**src/rtl/fifo_rr_scheduler.sv**
```systemverilog
// fifo_rr_scheduler: round-robin, burst-limited mover from four source FIFOs
// into one destination FIFO. The read strobe and the pushed word are registered.
//
// Ports:
//   clk                rising-edge clock
//   reset              asynchronous, active-low reset
//   fifo_empty[3:0]    per-source empty flag
//   fifo_almost_empty  per-source flag: the FIFO holds at most one word
//   fifo_error[3:0]    per-source error flag; latches the scheduler in ERROR
//   fifo_data          word of FIFO i at [i*DATA_SIZE +: DATA_SIZE], valid
//                      the cycle after that FIFO's pop
//   out_almost_full    destination almost full (stall)
//   out_pause          destination pause request (stall)
//   fifo_pop[3:0]      one-hot read strobe to the sources
//   out_push/out_data  write strobe and word to the destination, 2 cycles
//                      after the matching pop
//   grant_id           FIFO currently or most recently granted
//   idle               IDLE state and no popped word still travelling
//   sched_error        sticky error, cleared only by reset
module fifo_rr_scheduler #(
   parameter int DATA_SIZE = 8,
   parameter int MAX_BURST = 4
) (
   input  logic                   clk,
   input  logic                   reset,
   input  logic [3:0]             fifo_empty,
   input  logic [3:0]             fifo_almost_empty,
   input  logic [3:0]             fifo_error,
   input  logic [4*DATA_SIZE-1:0] fifo_data,
   input  logic                   out_almost_full,
   input  logic                   out_pause,
   output logic [3:0]             fifo_pop,
   output logic                   out_push,
   output logic [DATA_SIZE-1:0]   out_data,
   output logic [1:0]             grant_id,
   output logic                   idle,
   output logic                   sched_error
);

   localparam logic [1:0] S_IDLE  = 2'd0;
   localparam logic [1:0] S_BURST = 2'd1;
   localparam logic [1:0] S_ERROR = 2'd2;

   logic [1:0]           state_q, state_d;
   logic [3:0]           pop_q, pop_d;
   logic [3:0]           cnt_q, cnt_d;
   logic [1:0]           last_q, last_d;
   logic [1:0]           grant_q, grant_d;
   logic                 err_q, err_d;
   logic                 infl_vld_q;
   logic [1:0]           infl_id_q;
   logic                 push_q;
   logic [DATA_SIZE-1:0] data_q;

   logic       stall;
   logic [3:0] elig;
   logic       pick_vld;
   logic [1:0] pick_id;

   assign stall = out_almost_full | out_pause;

   // A FIFO popped this cycle with only one word left is already drained,
   // even though its empty flag has not caught up yet.
   assign elig = ~fifo_empty & ~(pop_q & fifo_almost_empty);

   // Search last+1, last+2, last+3, then last itself; lowest offset wins.
   always_comb begin
      pick_vld = 1'b0;
      pick_id  = last_q;
      for (int k = 4; k >= 1; k--) begin
         if (elig[last_q + 2'(k)]) begin
            pick_vld = 1'b1;
            pick_id  = last_q + 2'(k);
         end
      end
   end

   always_comb begin
      state_d = state_q;
      pop_d   = 4'b0000;
      cnt_d   = cnt_q;
      last_d  = last_q;
      grant_d = grant_q;
      err_d   = err_q;
      if (|fifo_error) begin
         state_d = S_ERROR;
         err_d   = 1'b1;
      end else begin
         unique case (state_q)
            S_IDLE: begin
               if (!stall && pick_vld) begin
                  pop_d   = 4'b0001 << pick_id;
                  last_d  = pick_id;
                  grant_d = pick_id;
                  cnt_d   = 4'd1;
                  state_d = S_BURST;
               end
            end
            S_BURST: begin
               if (stall) begin
                  pop_d = 4'b0000;
               end else if (elig[grant_q] && (cnt_q < 4'(MAX_BURST))) begin
                  pop_d = 4'b0001 << grant_q;
                  cnt_d = cnt_q + 4'd1;
               end else if (pick_vld) begin
                  pop_d   = 4'b0001 << pick_id;
                  last_d  = pick_id;
                  grant_d = pick_id;
                  cnt_d   = 4'd1;
               end else begin
                  state_d = S_IDLE;
               end
            end
            S_ERROR: begin
               state_d = S_ERROR;
            end
            default: begin
               state_d = S_IDLE;
            end
         endcase
      end
   end

   always_ff @(posedge clk or negedge reset) begin
      if (!reset) begin
         state_q <= S_IDLE;
         pop_q   <= 4'b0000;
         cnt_q   <= 4'd0;
         last_q  <= 2'd3;
         grant_q <= 2'd0;
         err_q   <= 1'b0;
      end else begin
         state_q <= state_d;
         pop_q   <= pop_d;
         cnt_q   <= cnt_d;
         last_q  <= last_d;
         grant_q <= grant_d;
         err_q   <= err_d;
      end
   end

   // Pop cycle -> data cycle (capture) -> push cycle. grant_q names the
   // FIFO being popped whenever pop_q is non-zero.
   always_ff @(posedge clk or negedge reset) begin
      if (!reset) begin
         infl_vld_q <= 1'b0;
         infl_id_q  <= 2'd0;
         push_q     <= 1'b0;
         data_q     <= '0;
      end else begin
         infl_vld_q <= |pop_q;
         infl_id_q  <= grant_q;
         push_q     <= infl_vld_q;
         if (infl_vld_q) begin
            data_q <= fifo_data[infl_id_q*DATA_SIZE +: DATA_SIZE];
         end
      end
   end

   assign fifo_pop    = pop_q;
   assign out_push    = push_q;
   assign out_data    = data_q;
   assign grant_id    = grant_q;
   assign sched_error = err_q;
   assign idle        = (state_q == S_IDLE) && (pop_q == 4'b0000) &&
                        !infl_vld_q;

endmodule

```
**config.mk**
```make
export PLATFORM = ihp-sg13g2
export DESIGN_NAME = fifo_rr_scheduler
export DESIGN_NICKNAME = d
export VERILOG_FILES = /design/src/rtl/fifo_rr_scheduler.sv
export SDC_FILE = /design/constraint.sdc
export NUM_CORES = 1
export LEC_CHECK = 0
export BUFFER_PORTS_ARGS = -buffer_cell sg13g2_buf_2
export CAP_MARGIN = 20
export CORE_MARGIN = 22
export CORE_UTILIZATION = 52
export CTS_CLUSTER_DIAMETER = 50
export DETAILED_ROUTE_END_ITERATION = 6
export PLACE_DENSITY = 0.83
export SYNTH_ARGS = -nofsm -noshare
export SYNTH_HDL_FRONTEND = slang
export SYNTH_SLANG_ARGS = --single-unit
```
**constraint.sdc**
```tcl
create_clock -name clk -period 2.4 [get_ports clk]
set_input_delay 0.12 -clock clk [delete_from_list [all_inputs] [get_ports clk]]
set_output_delay 0.12 -clock clk [all_outputs]
set_load 0.05 [all_outputs]
```
Yosys cells after proc, flatten, opt, wreduce, memory -nomap -nowiden. Index checks and enable logic that the tools add are counted.

Output and inout port bits: 17. Logic and storage cells: 93. Register bits after elaboration: 27. Input port bits: 48.

$add $sub $neg: 4. Equality and inequality tests: 11. Shift operators: 3. Bitwise gates (word level): 6. Multiplexer cells: 39. Order comparisons: 6. Reductions and logical operators: 14.

Operators with widths (number): $mux 4 (9); $shiftx 32x6->8 (1); $mux 2 (12); $pmux 4 s2 (2); $lt 2x3->1 const B (5); $ne 3x3->1 const B (5); $bmux 1 s2 (5); $mux 1 (9); $and 4x4->4 (2); $ne 2x2->1 const B (4); $not 4->4 (2); $reduce_or 4->1 (2); $shl 1x2->4 const A (2); $pmux 2 s3 (1); $reduce_and 6->1 (1); $reduce_and 5->1 (1); $add 2x2->2 const B (2); $add 4x1->4 const B (1); $logic_and 1x1->1 (4); $logic_not 4->1 (1); $lt 4x3->1 const B (1); $pmux 2 s2 (1); $reduce_and 4->1 (1); $add 2x1->2 const B (1); 7 further kinds (8).

Depth between registers and ports, before layout. Gate-level depths: netlist of run 1.

Depth after elaboration: 14. Depth in mapped cells: 6. Gate-level depth less buffers: 5.

Worst setup path after synthesis of run 1. Ideal clock, no wire load.

Path type: reg2out. Start point: reg pop_q[3] (netlist: fifo_pop[3]). End point: out idle. Path slack: 1.094 ns. Cell stages (with the launch flop): 3. Path buffers: 0. Data arrival time: 1.186 ns. Data required time: 2.280 ns. Cell sequence: dfrbpq_1 -> or4_1 -> nor4_1.

Cells in the longest elaborated chain, start to end: 3.

Ends and longest elaborated chain: from (decl) (RTL line 45) `logic [3:0] pop_q, pop_d;`; from (signal assigned) (RTL line 134) `pop_q <= pop_d;`; $logic_not 4->1 (RTL line 165) `assign idle = (state_q == S_IDLE) && (pop_q == 4'b0000) &&`; $logic_and 1x1->1 (2 in series) (RTL line 165); to (decl) (RTL line 36) `output logic idle,`.

No other way between the ends.

Worst setup path after layout of run 1.
Start point: reg pop_q[0] (netlist: fifo_pop[0]). End point: reg pop_q[3] (netlist: fifo_pop[3]).

Cells in the longest elaborated chain, start to end: 14. Elaborated cells between the ends (all ways): 29. Classes of those cells: shift (1); mux (23); bitwise (3); reduce/logical (2).

Ends and longest elaborated chain: $and 4x4->4 * (RTL line 64) `assign elig = ~fifo_empty & ~(pop_q & fifo_almost_empty);`; $not 4->4 * (RTL line 64); $and 4x4->4 * (RTL line 64); $bmux 1 s2 (RTL line 71) `if (elig[last_q + 2'(k)]) begin`; $mux 1 (implied by the code) (RTL line 71); $mux 2 / $mux 1 (equally long branches) (3 in series) (RTL line 71); $shl 1x2->4 / $mux 1 (equally long branches) (RTL line 92, 106, 71); $mux 4 (RTL line 105) `end else if (pick_vld) begin`; $mux 4 (RTL line 102) `end else if (elig[grant_q] && (cnt_q < 4'(MAX_BURST))) begin`; $mux 4 (RTL line 100) `if (stall) begin`; $pmux 4 s2 * (RTL line 89) `unique case (state_q)`; $mux 4 * (RTL line 85) `if (|fifo_error) begin`; named net pop_d[3] (RTL line 45).

The timed path passes the listed nets; every way through them passes the cells marked *. The select of a mux whose other input is x is not followed. A chain may end at the register's enable or synchronous reset.

==> metrics.md, run 1 <==
| Metric | Value |
|---|---|
| Final max-slew violation count | `0` |
| PnR worst setup slack | `0.857 ns` |
| Core Box Area | `~0.0047 mm^2` |
| Most common flop cell mapped by yosys | `dfrbpq_1` |
| Vias in the first global route | `between 1,000 and 1,500` |
| Metal3 wire len | `2.60 mm` |
| Clock slew at reported path FFs | `0.08 ns` |
| Avg Cell Area, Syn | `20.6 um^2` |
| Post-CTS setup buffers | `0` |
| CP cell instances | `a21oi_1, mux4_1, a221oi_1, o21ai_1, o21ai_1` |
| CTS tree | `built` |
| Worst Tran Pin Value | `slightly above 0.5 ns` |
| Layout Skew | `approximately 0.0085 ns` |
| Fill cell count | `between 200 and 250` |
| Top-count cell post-synth | `dfrbpq_1` |
| Critical Path Sink Type | `flop` |
| Largest net degree at the start of global routing | `9` |
| Metal2 wire length | `~3.6 mm` |
| Crit path max-delay cell type | `a221oi_1` |
| CTS Hold Buffers Added | `0` |
| CTS Buf Count | `5` |
| Port bufs | `64` |
| Router iterations before antenna repair | `4` |
| CP required | `2.49 ns` |
| Seq. cell area | `0.00127 mm^2` |
| Launching point of the worst reg2reg path | `fifo_pop[0]` |
| Synth area leader | `dfrbpq_1` |
| # resized after CTS | `0` |
| # IOs | `65` |
| Worst R2R Setup Slack | `between 0.8 and 0.9 ns` |
| Initial antenna violation count | `0` |
| Vias per cell | `approximately 6.7` |
| Placed inst area | `0.00311 mm^2` |
| Fmax | `~650 MHz` |
| Status | `finished, final reports clean` |
| Xor/xnor cell area share of the yosys netlist | `0%` |
| Final Cell Area | `0.00316 mm^2` |
| # clock sinks | `26` |
| Max_slew headroom | `79.9%` |
| Die Area | `0.0129 mm^2` |
| DR WL Metal4 | `225 um` |
| Ratio of cells with drive above 1 in the final layout | `36.9%` |
| Global-route wire length before repair | `9.36 mm` |
| CP dominant cell by count | `o21ai_1` |
| Routed WL per cell | `between 30 and 40 um` |
| Mux share of post-synthesis cell area | `19.4%` |
| Area contributors post-synth | `dfrbpq_1 (51%), mux4_1 (14%), mux2_1 (5.8%)` |
| Clk root buf | `buf_2` |
| Sum Neg Setup Slack | `0 ns` |
| # setup viols final | `0` |
| Residual DRC | `0` |
| Post-Syn Instances | `122` |
| Simple-gate share of the synthesized area | `roughly 15%` |
| Post-synth top cells | `dfrbpq_1 (26), o21ai_1 (12), inv_1 (9), mux4_1 (9)` |
| Crit path buf inv count | `0` |
| Largest family of logic cells by synthesized area | `multiplexers` |
| Compound-Gate Fraction of Synth Area | `11.6%` |
| WL final | `around 6.4 mm` |
| Mapped Area | `0.00251 mm^2` |
| Vias after detailed routing | `1,301` |
| RD Place Congestion | `0.586` |
| RSZ-0062 raised after global routing | `false` |
| Grt ovf | `0` |
| Final period utilization | `between 60 and 70%` |
| # diodes | `0` |
| Yosys reg bits | `26` |
| R2R depth | `5` |
| HP Class | `in2async` |
| LEAKAGE | `115 nW` |
| H-tree Lvls | `2` |
| Final hold slack | `0.119 ns` |
| Register area share after synthesis | `50.6%` |
| Max Buffers Root-to-Sink | `2` |
| Library cells used by synthesis | `24` |
| Max-cap check violation count | `0` |
| Net count, final | `around 240` |
| Crit path max fanout | `8` |
| PD cells | `238 mW/mm^2` |
| Hold Fails Final Rpt | `0` |
| Fin crit period | `about 1.5 ns` |
| Multi-input logic area | `0.00116 mm^2` |
| Post-DP HPWL | `5.39 mm` |
| Top-area cell type share of the netlist area | `50.6%` |
| Worst Path Arrival | `1.63 ns` |
| Area grow syn2layout | `25.8%` |
| Starting Density | `53.5%` |
| Tap cells | `0` |
| Rows | `18` |
| RR Endpoint | `fifo_pop[3]` |
| Syn nets | `170` |
| Clk Latency, worst-skew pair | `0.22 ns` |
| Final ANT Viol Nets | `0` |
| DIE WIDTH | `114 um` |
| Post-place setup slack | `0.948 ns` |
| CP peak stage delay | `around 0.44 ns` |
| Gr usage total | `about 7%` |
| YS warnings | `1` |
| Die Ht | `around 110 um` |
| Max-fanout violation count | `0` |
| 1st-iter DRT viols | `196` |
| Crit path kind | `reg2reg` |
| Crit path launch type | `flop` |
| CP delay by family, top | `compound AO/OA/AOI/OAI gates` |
| VDD IR max | `~1.7 mV` |
==> per-layer routing <==
layer	part of all wire [%]	global-route usage, %	up-vias
Metal5	0	0	-
Metal2	56	19.9	626
Metal3	41	9.35	42
Metal1	-	-	633
Metal4	3.5	0.192	0
==> metrics by stage <==
step	util [%]	total power, mW	cells
floorplan	-	0.590	122
global placement	66.1	0.624	188
detailed placement	66.1	0.627	188
CTS	67.3	0.753	195
global route	67.3	0.774	195
finish	67.3	0.753	195
==> kinds of logic (layout without fill, tap and decap cells) <==
family | after synthesis | count (layout)
AOI/OAI and AO/OA | 28 | 28
buffers and inverters | 13 | 86
and+or+nand+nor | 38 | 38
DFF | 26 | 26
muxes | 17 | 17
==> sequential cells by signal, indices dropped and copies added, names as in the netlist <==
register / cells
out_push: 1
grant_id: 2
cnt_q: 3
state_q: 2
infl_id_q: 2
out_data: 8
last_q: 2
infl_vld_q: 1
sched_error: 1
fifo_pop: 4
==> cells in the final DEF, fill, tap and decap left out, types with 3 or more instances in the layout <==
master,netlist,final
dfrbpq_1,26,26
or2_1,3,3
inv_1,9,11
o21ai_1,12,12
nand2b_1,4,4
mux4_1,9,9
a221oi_1,3,3
nor2_1,6,6
a21oi_1,8,8
nand3_1,4,4
nand2_1,4,4
nand4_1,4,4
and3_1,3,3
mux2_1,8,8
a21o_1,3,3
buf_1,3,6
buf_2,1,69
==> cell type report <==
type | instances | area share (%)
Clock buffer | 5 | 1.43
Clock inverter | 2 | 0.344
Inverter | 9 | 1.55
Multi-Input combinational cell | 83 | 36.7
Sequential cell | 26 | 40.3
Timing Repair Buffer | 70 | 19.7
==> worst max-delay path by stage <==
| stage | startpoint | endpoint | slack (ns) | depth (start not counted) |
|---|---|---|---|---|
| global placement | fifo_pop[0] | fifo_pop[2] | 1.02 | 5 |
| finish | fifo_pop[0] | fifo_pop[3] | 0.86 | 5 |
| detailed placement | fifo_pop[0] | fifo_pop[3] | 0.95 | 5 |
| floorplan | fifo_pop[3] | idle | 1.09 | 2 |
| global route | fifo_pop[0] | fifo_pop[3] | 0.81 | 5 |
| CTS | fifo_pop[0] | fifo_pop[3] | 0.92 | 5 |
==> report_power, final <==
part           internal, mW  switching (mW)  total (mW)
registers             0.559               0       0.559
clock network        0.0445          0.0925       0.137
logic                0.0319          0.0245      0.0564
(Power assumes the default switching activity.)
==> inputs of run 2 (changes only) <==
--- a/config.mk
+++ b/config.mk
@@ -8,10 +8,10 @@
 export BUFFER_PORTS_ARGS = -buffer_cell sg13g2_buf_2
 export CAP_MARGIN = 20
 export CORE_MARGIN = 22
-export CORE_UTILIZATION = 52
+export CORE_UTILIZATION = 49
 export CTS_CLUSTER_DIAMETER = 50
 export DETAILED_ROUTE_END_ITERATION = 6
-export PLACE_DENSITY = 0.83
+export PLACE_DENSITY = 0.78
 export SYNTH_ARGS = -nofsm -noshare
 export SYNTH_HDL_FRONTEND = slang
 export SYNTH_SLANG_ARGS = --single-unit
==> constraint.sdc (replaced) <==
create_clock -name clk -period 1.5 [get_ports clk]
set_input_delay 0.075 -clock clk [delete_from_list [all_inputs] [get_ports clk]]
set_output_delay 0.075 -clock clk [all_outputs]
set_load 0.05 [all_outputs]
==> run 2 against run 1 <==
Register-to-register slack lost 0.55 ns. Die area grew 3.7%. Hold slack lost 0.011 ns. Sequential power grew 61%. Worst setup slack lost 0.55 ns. Wire length shrank 2.8%. Sequential share of layout area shrank 0.84 points. Cell count grew 2.6%. Clock-buffer cell count is the same. Clock skew shrank 0.0014 ns. Largest power group unchanged.
==> metrics.md, run 2 (synthesis gave the netlist of run 1 again) <==
| Metric | Value |
|---|---|
| Residual DRC | `0` |
| Most frequent cells in the layout | `buf_2 (66), dfrbpq_1 (26), o21ai_1 (12)` |
| Worst R2R Setup Slack | `0.30 ns` |
| Inst Count DP | `190` |
| Max_slew headroom | `84.4%` |
| Clk root buf | `buf_4` |
| H-tree Lvls | `2` |
| Power Total | `1.27 mW` |
| 1st-iter DRT viols | `108` |
| Routed WL per cell | `between 30 and 40 um` |
| Layout Skew | `0.00705 ns` |
| Critical Path Sink Type | `flop` |
| Worst Tran Pin Value | `0.390 ns` |
| CP peak stage delay | `approximately 0.23 ns` |
| VDD IR max | `1.75 mV` |
| Final hold slack | `between 0.1 and 0.15 ns` |
| # IOs | `65` |
| Worst Path Arrival | `1.27 ns` |
| Largest net degree at the start of global routing | `9` |
| Final period utilization | `79.8%` |
| Router iterations before antenna repair | `4` |
| Metal2 wire length | `around 3.7 mm` |
| CP startpoint | `fifo_pop[3]` |
| DR WL Metal4 | `around 91 um` |
| Hold Fails Final Rpt | `0` |
| Final Cell Area | `0.00323 mm^2` |
| Crit path buf inv count | `1` |
| Initial antenna violation count | `0` |
| Tap cells | `0` |
| Fmax | `836 MHz` |
| Post-layout util | `66.4%` |
| Sum Neg Setup Slack | `0 ns` |
| Vias after detailed routing | `1,266` |
| # setup viols final | `0` |
| Max-cap check violation count | `0` |
| Fin crit period | `1.20 ns` |
| LEAKAGE | `121 nW` |
| Grt ovf | `0` |
| DIE WIDTH | `roughly 120 um` |
| Max reg flops | `8` |
| RR Endpoint | `cnt_q[2]` |
| CTS Hold Buffers Added | `0` |
| RSZ-0062 raised after global routing | `false` |
| CP required | `1.57 ns` |
| Die Ht | `116 um` |
| Launching point of the worst reg2reg path | `fifo_pop[3]` |
| # clock sinks | `26` |
| # diodes | `0` |
| Status | `finished, final reports clean` |
| Crit path max-delay cell type | `nor2b_1` |
| Clock slew at reported path FFs | `around 0.050 ns` |
| CP delay by family, top | `simple AND/OR/NAND/NOR gates` |
| Vias in the first global route | `1,298` |
| PnR worst setup slack | `0.303 ns` |
| Gr usage total | `6.43%` |
| Final max-slew violation count | `0` |
| Final ANT Viol Nets | `0` |
| CTS Buf Count | `5` |
| Post-place setup slack | `around 0.17 ns` |
| CP cell instances | `a21oi_2, buf_1, or4_1, nor2b_1, nand4_1, o21ai_1` |
| Fill cell count | `247` |
| Crit path max fanout | `8` |
| Port bufs | `64` |
| Max Buffers Root-to-Sink | `2` |
| Metal3 wire len | `2.42 mm` |
| CTS tree | `built` |
| Commonest non-fill, non-tap cell in the layout | `buf_2` |
| Clk Latency, worst-skew pair | `0.20 ns` |
| Ratio of cells with drive above 1 in the final layout | `37.0%` |
| HP Class | `in2async` |
| Net count, final | `248` |
| Core Box Area | `just under 0.005 mm^2` |
| Max-fanout violation count | `0` |
| Die Area | `roughly 0.013 mm^2` |
| Global-route wire length before repair | `9.45 mm` |
| Rows | `18` |
| Crit path launch type | `flop` |
| Starting Density | `around 52%` |
| PD cells | `392 mW/mm^2` |
| Post-DP HPWL | `about 5.2 mm` |
| WL final | `6.23 mm` |
| Placed inst area | `0.00312 mm^2` |
| Crit path kind | `reg2reg` |
| Area grow syn2layout | `28.5%` |
| RD Place Congestion | `0.604` |
| Non-Filler Instances | `200` |
| R2R depth | `6` |
| Vias per cell | `roughly 6.3` |
==> run 2: final cells by class <==
type,instances,area [um^2],area share (%)
clock inverter,2,10.9,0.337
clock buffer,5,72.6,2.25
inverter,9,49.0,1.52
timing repair buffer,75,664,20.6
sequential,26,1270,39.4
multi-input combinational,83,1160,35.9
==> run 2: routing by layer <==
layer   part of all wire, %  global-route usage [%]  vias to the layer above
Metal4                  1.5                       0                        0
Metal1                    -                       -                      640
Metal3                   39                    8.73                       23
Metal2                   60                    18.3                      603
Metal5                    0                       0                        -
==> run 2: what timing repair did <==
item,in CTS,in global routing
endpoints found under the setup margin,0,3
setup buffers,0,3
resized for setup,0,0
==> run 2: worst max path at each step <==
stage             endpoint  slack [ns]  cells past startpoint
4_1_cts        fifo_pop[2]        0.15                      5
3_3_place_gp   fifo_pop[3]        0.22                      5
5_1_grt           cnt_q[2]        0.18                      6
6_report          cnt_q[2]        0.30                      6
2_1_floorplan  fifo_pop[2]        0.21                      6
3_5_place_dp   fifo_pop[2]        0.17                      5
==> run 2: power breakdown <==
group	total [mW]	internal, mW	switching (mW)
Clock	0.273	0.127	0.146
Combinational	0.0908	0.0514	0.0393
Sequential	0.902	0.902	0
Total	1.27	1.08	0.185
==> inputs of run 3 (changes only) <==
==> constraint.sdc (replaced) <==
create_clock -name clk -period 1.15 [get_ports clk]
set_input_delay 0.0575 -clock clk [delete_from_list [all_inputs] [get_ports clk]]
set_output_delay 0.0575 -clock clk [all_outputs]
set_load 0.05 [all_outputs]
==> run 3 against run 2 <==
Clock-buffer cell count rose by 1. Critical path depth rose by 1. Sequential share of layout area fell by 1.2 points. Fmax rose by 5.3%. Highest routed layer unchanged. Wire length rose by 3.0%. Flip-flop and latch count did not move. Critical endpoint is now grant_id[1]. Sequential power rose by 31%. Non-clock buffer count rose by 10. Hold slack got worse by 0.023 ns.
==> metrics.md, run 3 (synthesis gave the netlist of run 1 again) <==
| Metric | Value |
|---|---|
| Crit path max fanout | `4` |
| CP cell instances | `a21oi_2, mux4_1, a221oi_1, buf_2, o21ai_1, buf_1, o21ai_1` |
| Worst Tran Pin Value | `approximately 0.24 ns` |
| Layout Skew | `0.00950 ns` |
| PD cells | `501 mW/mm^2` |
| Worst Path Arrival | `1.20 ns` |
| CP peak stage delay | `roughly 0.23 ns` |
| Max-cap check violation count | `0` |
| Max Buffers Root-to-Sink | `2` |
| Non-Filler Instances | `211` |
| Port bufs | `64` |
| # clock sinks | `26` |
| Area grow syn2layout | `33.3%` |
| Crit path buf inv count | `2` |
| Fmax | `880 MHz` |
| Net Sw Frac | `15.2%` |
| Fin crit period | `1.14 ns` |
| Tap cells | `0` |
| Most frequent cells in the layout | `buf_2 (69), dfrbpq_1 (21), buf_1 (17)` |
| Critical Path Sink Type | `flop` |
| Psw | `between 0.2 and 0.3 mW` |
| Max-fanout violation count | `0` |
| Crit path launch type | `flop` |
| Router iterations before antenna repair | `4` |
| CTS Hold Buffers Added | `0` |
| Global-route wire length before repair | `between 9 and 10 mm` |
| Routed WL per cell | `~30 um` |
| Logic pwr share | `7.5%` |
| Status | `finished, final reports clean` |
| Final hold slack | `0.0843 ns` |
| Residual DRC | `0` |
| 1st-iter DRT viols | `80` |
| Clk Latency, worst-skew pair | `approximately 0.2 ns` |
| Sum Neg Setup Slack | `0 ns` |
| Power Total | `1.68 mW` |
| DIE WIDTH | `116 um` |
| Clk root buf | `buf_4` |
| CP required | `1.22 ns` |
| Vias per cell | `slightly above 6` |
| PnR worst setup slack | `0.0142 ns` |
| Final max-slew violation count | `0` |
| Post-place setup slack | `-0.0390 ns` |
| Final ANT Viol Nets | `0` |
| Die Area | `approximately 0.013 mm^2` |
| RSZ-0062 raised after global routing | `true` |
| Post-layout util | `68.9%` |
| Die Ht | `116 um` |
| # IOs | `65` |
| Gr usage total | `under 10%` |
| HP Class | `in2async` |
| # diodes | `0` |
| Max_slew headroom | `between 90 and 100%` |
| Net count, final | `258` |
| CP delay by family, top | `compound AO/OA/AOI/OAI gates` |
| RD Place Congestion | `0.599` |
| Inst Count DP | `199` |
| H-tree Lvls | `2` |
| CP dominant cell by count | `o21ai_1` |
| Post-DP HPWL | `5.38 mm` |
| CTS Buf Count | `5` |
| Vias in the first global route | `around 1,300` |
| Placed inst area | `0.00322 mm^2` |
| Largest net degree at the start of global routing | `9` |
| Crit path kind | `reg2reg` |
| Ratio of cells with drive above 1 in the final layout | `41.2%` |
| Max reg flops | `8` |
| Vias after detailed routing | `about 1,300` |
| Clock slew at reported path FFs | `0.06 ns` |
| Seq pwr share | `70.1%` |
| Grt ovf | `0` |
| VDD IR max | `2.64 mV` |
| Clock group share of total power | `22.4%` |
| Initial antenna violation count | `0` |
| Commonest non-fill, non-tap cell in the layout | `buf_2` |
| Final Cell Area | `approximately 0.0034 mm^2` |
| Cell internal pwr | `1.43 mW` |
| Core Box Area | `between 0.004 and 0.005 mm^2` |
| Crit path max-delay cell type | `mux4_1` |
| Final period utilization | `98.8%` |
| Hold Fails Final Rpt | `0` |
| CTS tree | `built` |
| Rows | `18` |
| # setup viols final | `0` |
| LEAKAGE | `about 110 nW` |
| Starting Density | `51.7%` |
| WL final | `6.41 mm` |
[run 3: worst paths after layout]
check	startpoint	endpoint	slack, ns	cells after the start
hold reg to reg	infl_vld_q	out_push	0.25	0
min in group clk	fifo_error[3]	sched_error	0.13	4
hold / removal	reset	last_q[1]	0.08	1
setup / recovery	fifo_pop[1]	grant_id[1]	0.01	7
setup reg to reg	fifo_pop[1]	grant_id[1]	0.01	7
max in group asynchronous	reset	out_data[3]	0.75	2
[run 3: cell type report]
class	instances	area, um^2
Multi-Input combinational cell	83	1190
Sequential cell	26	1280
Clock inverter	2	10.9
Timing Repair Buffer	85	742
Fill cell	237	1510
Clock buffer	6	79.8
Inverter	9	50.8
[run 3: routing by layer]
metal	global-route usage, %	wire length, um	up-vias
Metal5	0	0	-
Metal4	0.315	242	0
Metal3	8.78	2460	42
Metal2	18.1	3710	602
Metal1	-	-	666
[run 3: power groups by stage]
stage	clock (mW)	sequential, mW	combinational [mW]
floorplan	0	1.19	0.0379
CTS	0.388	1.18	0.122
finish	0.376	1.18	0.126
global route	0.425	1.17	0.133
detailed placement	0	1.19	0.121
global placement	0	1.19	0.114
[run 3: what timing repair did]
item,CTS,global route
setup endpoints to repair,8,10
gates resized for setup,1,4
pin swaps,1,2
setup buffers,1,3
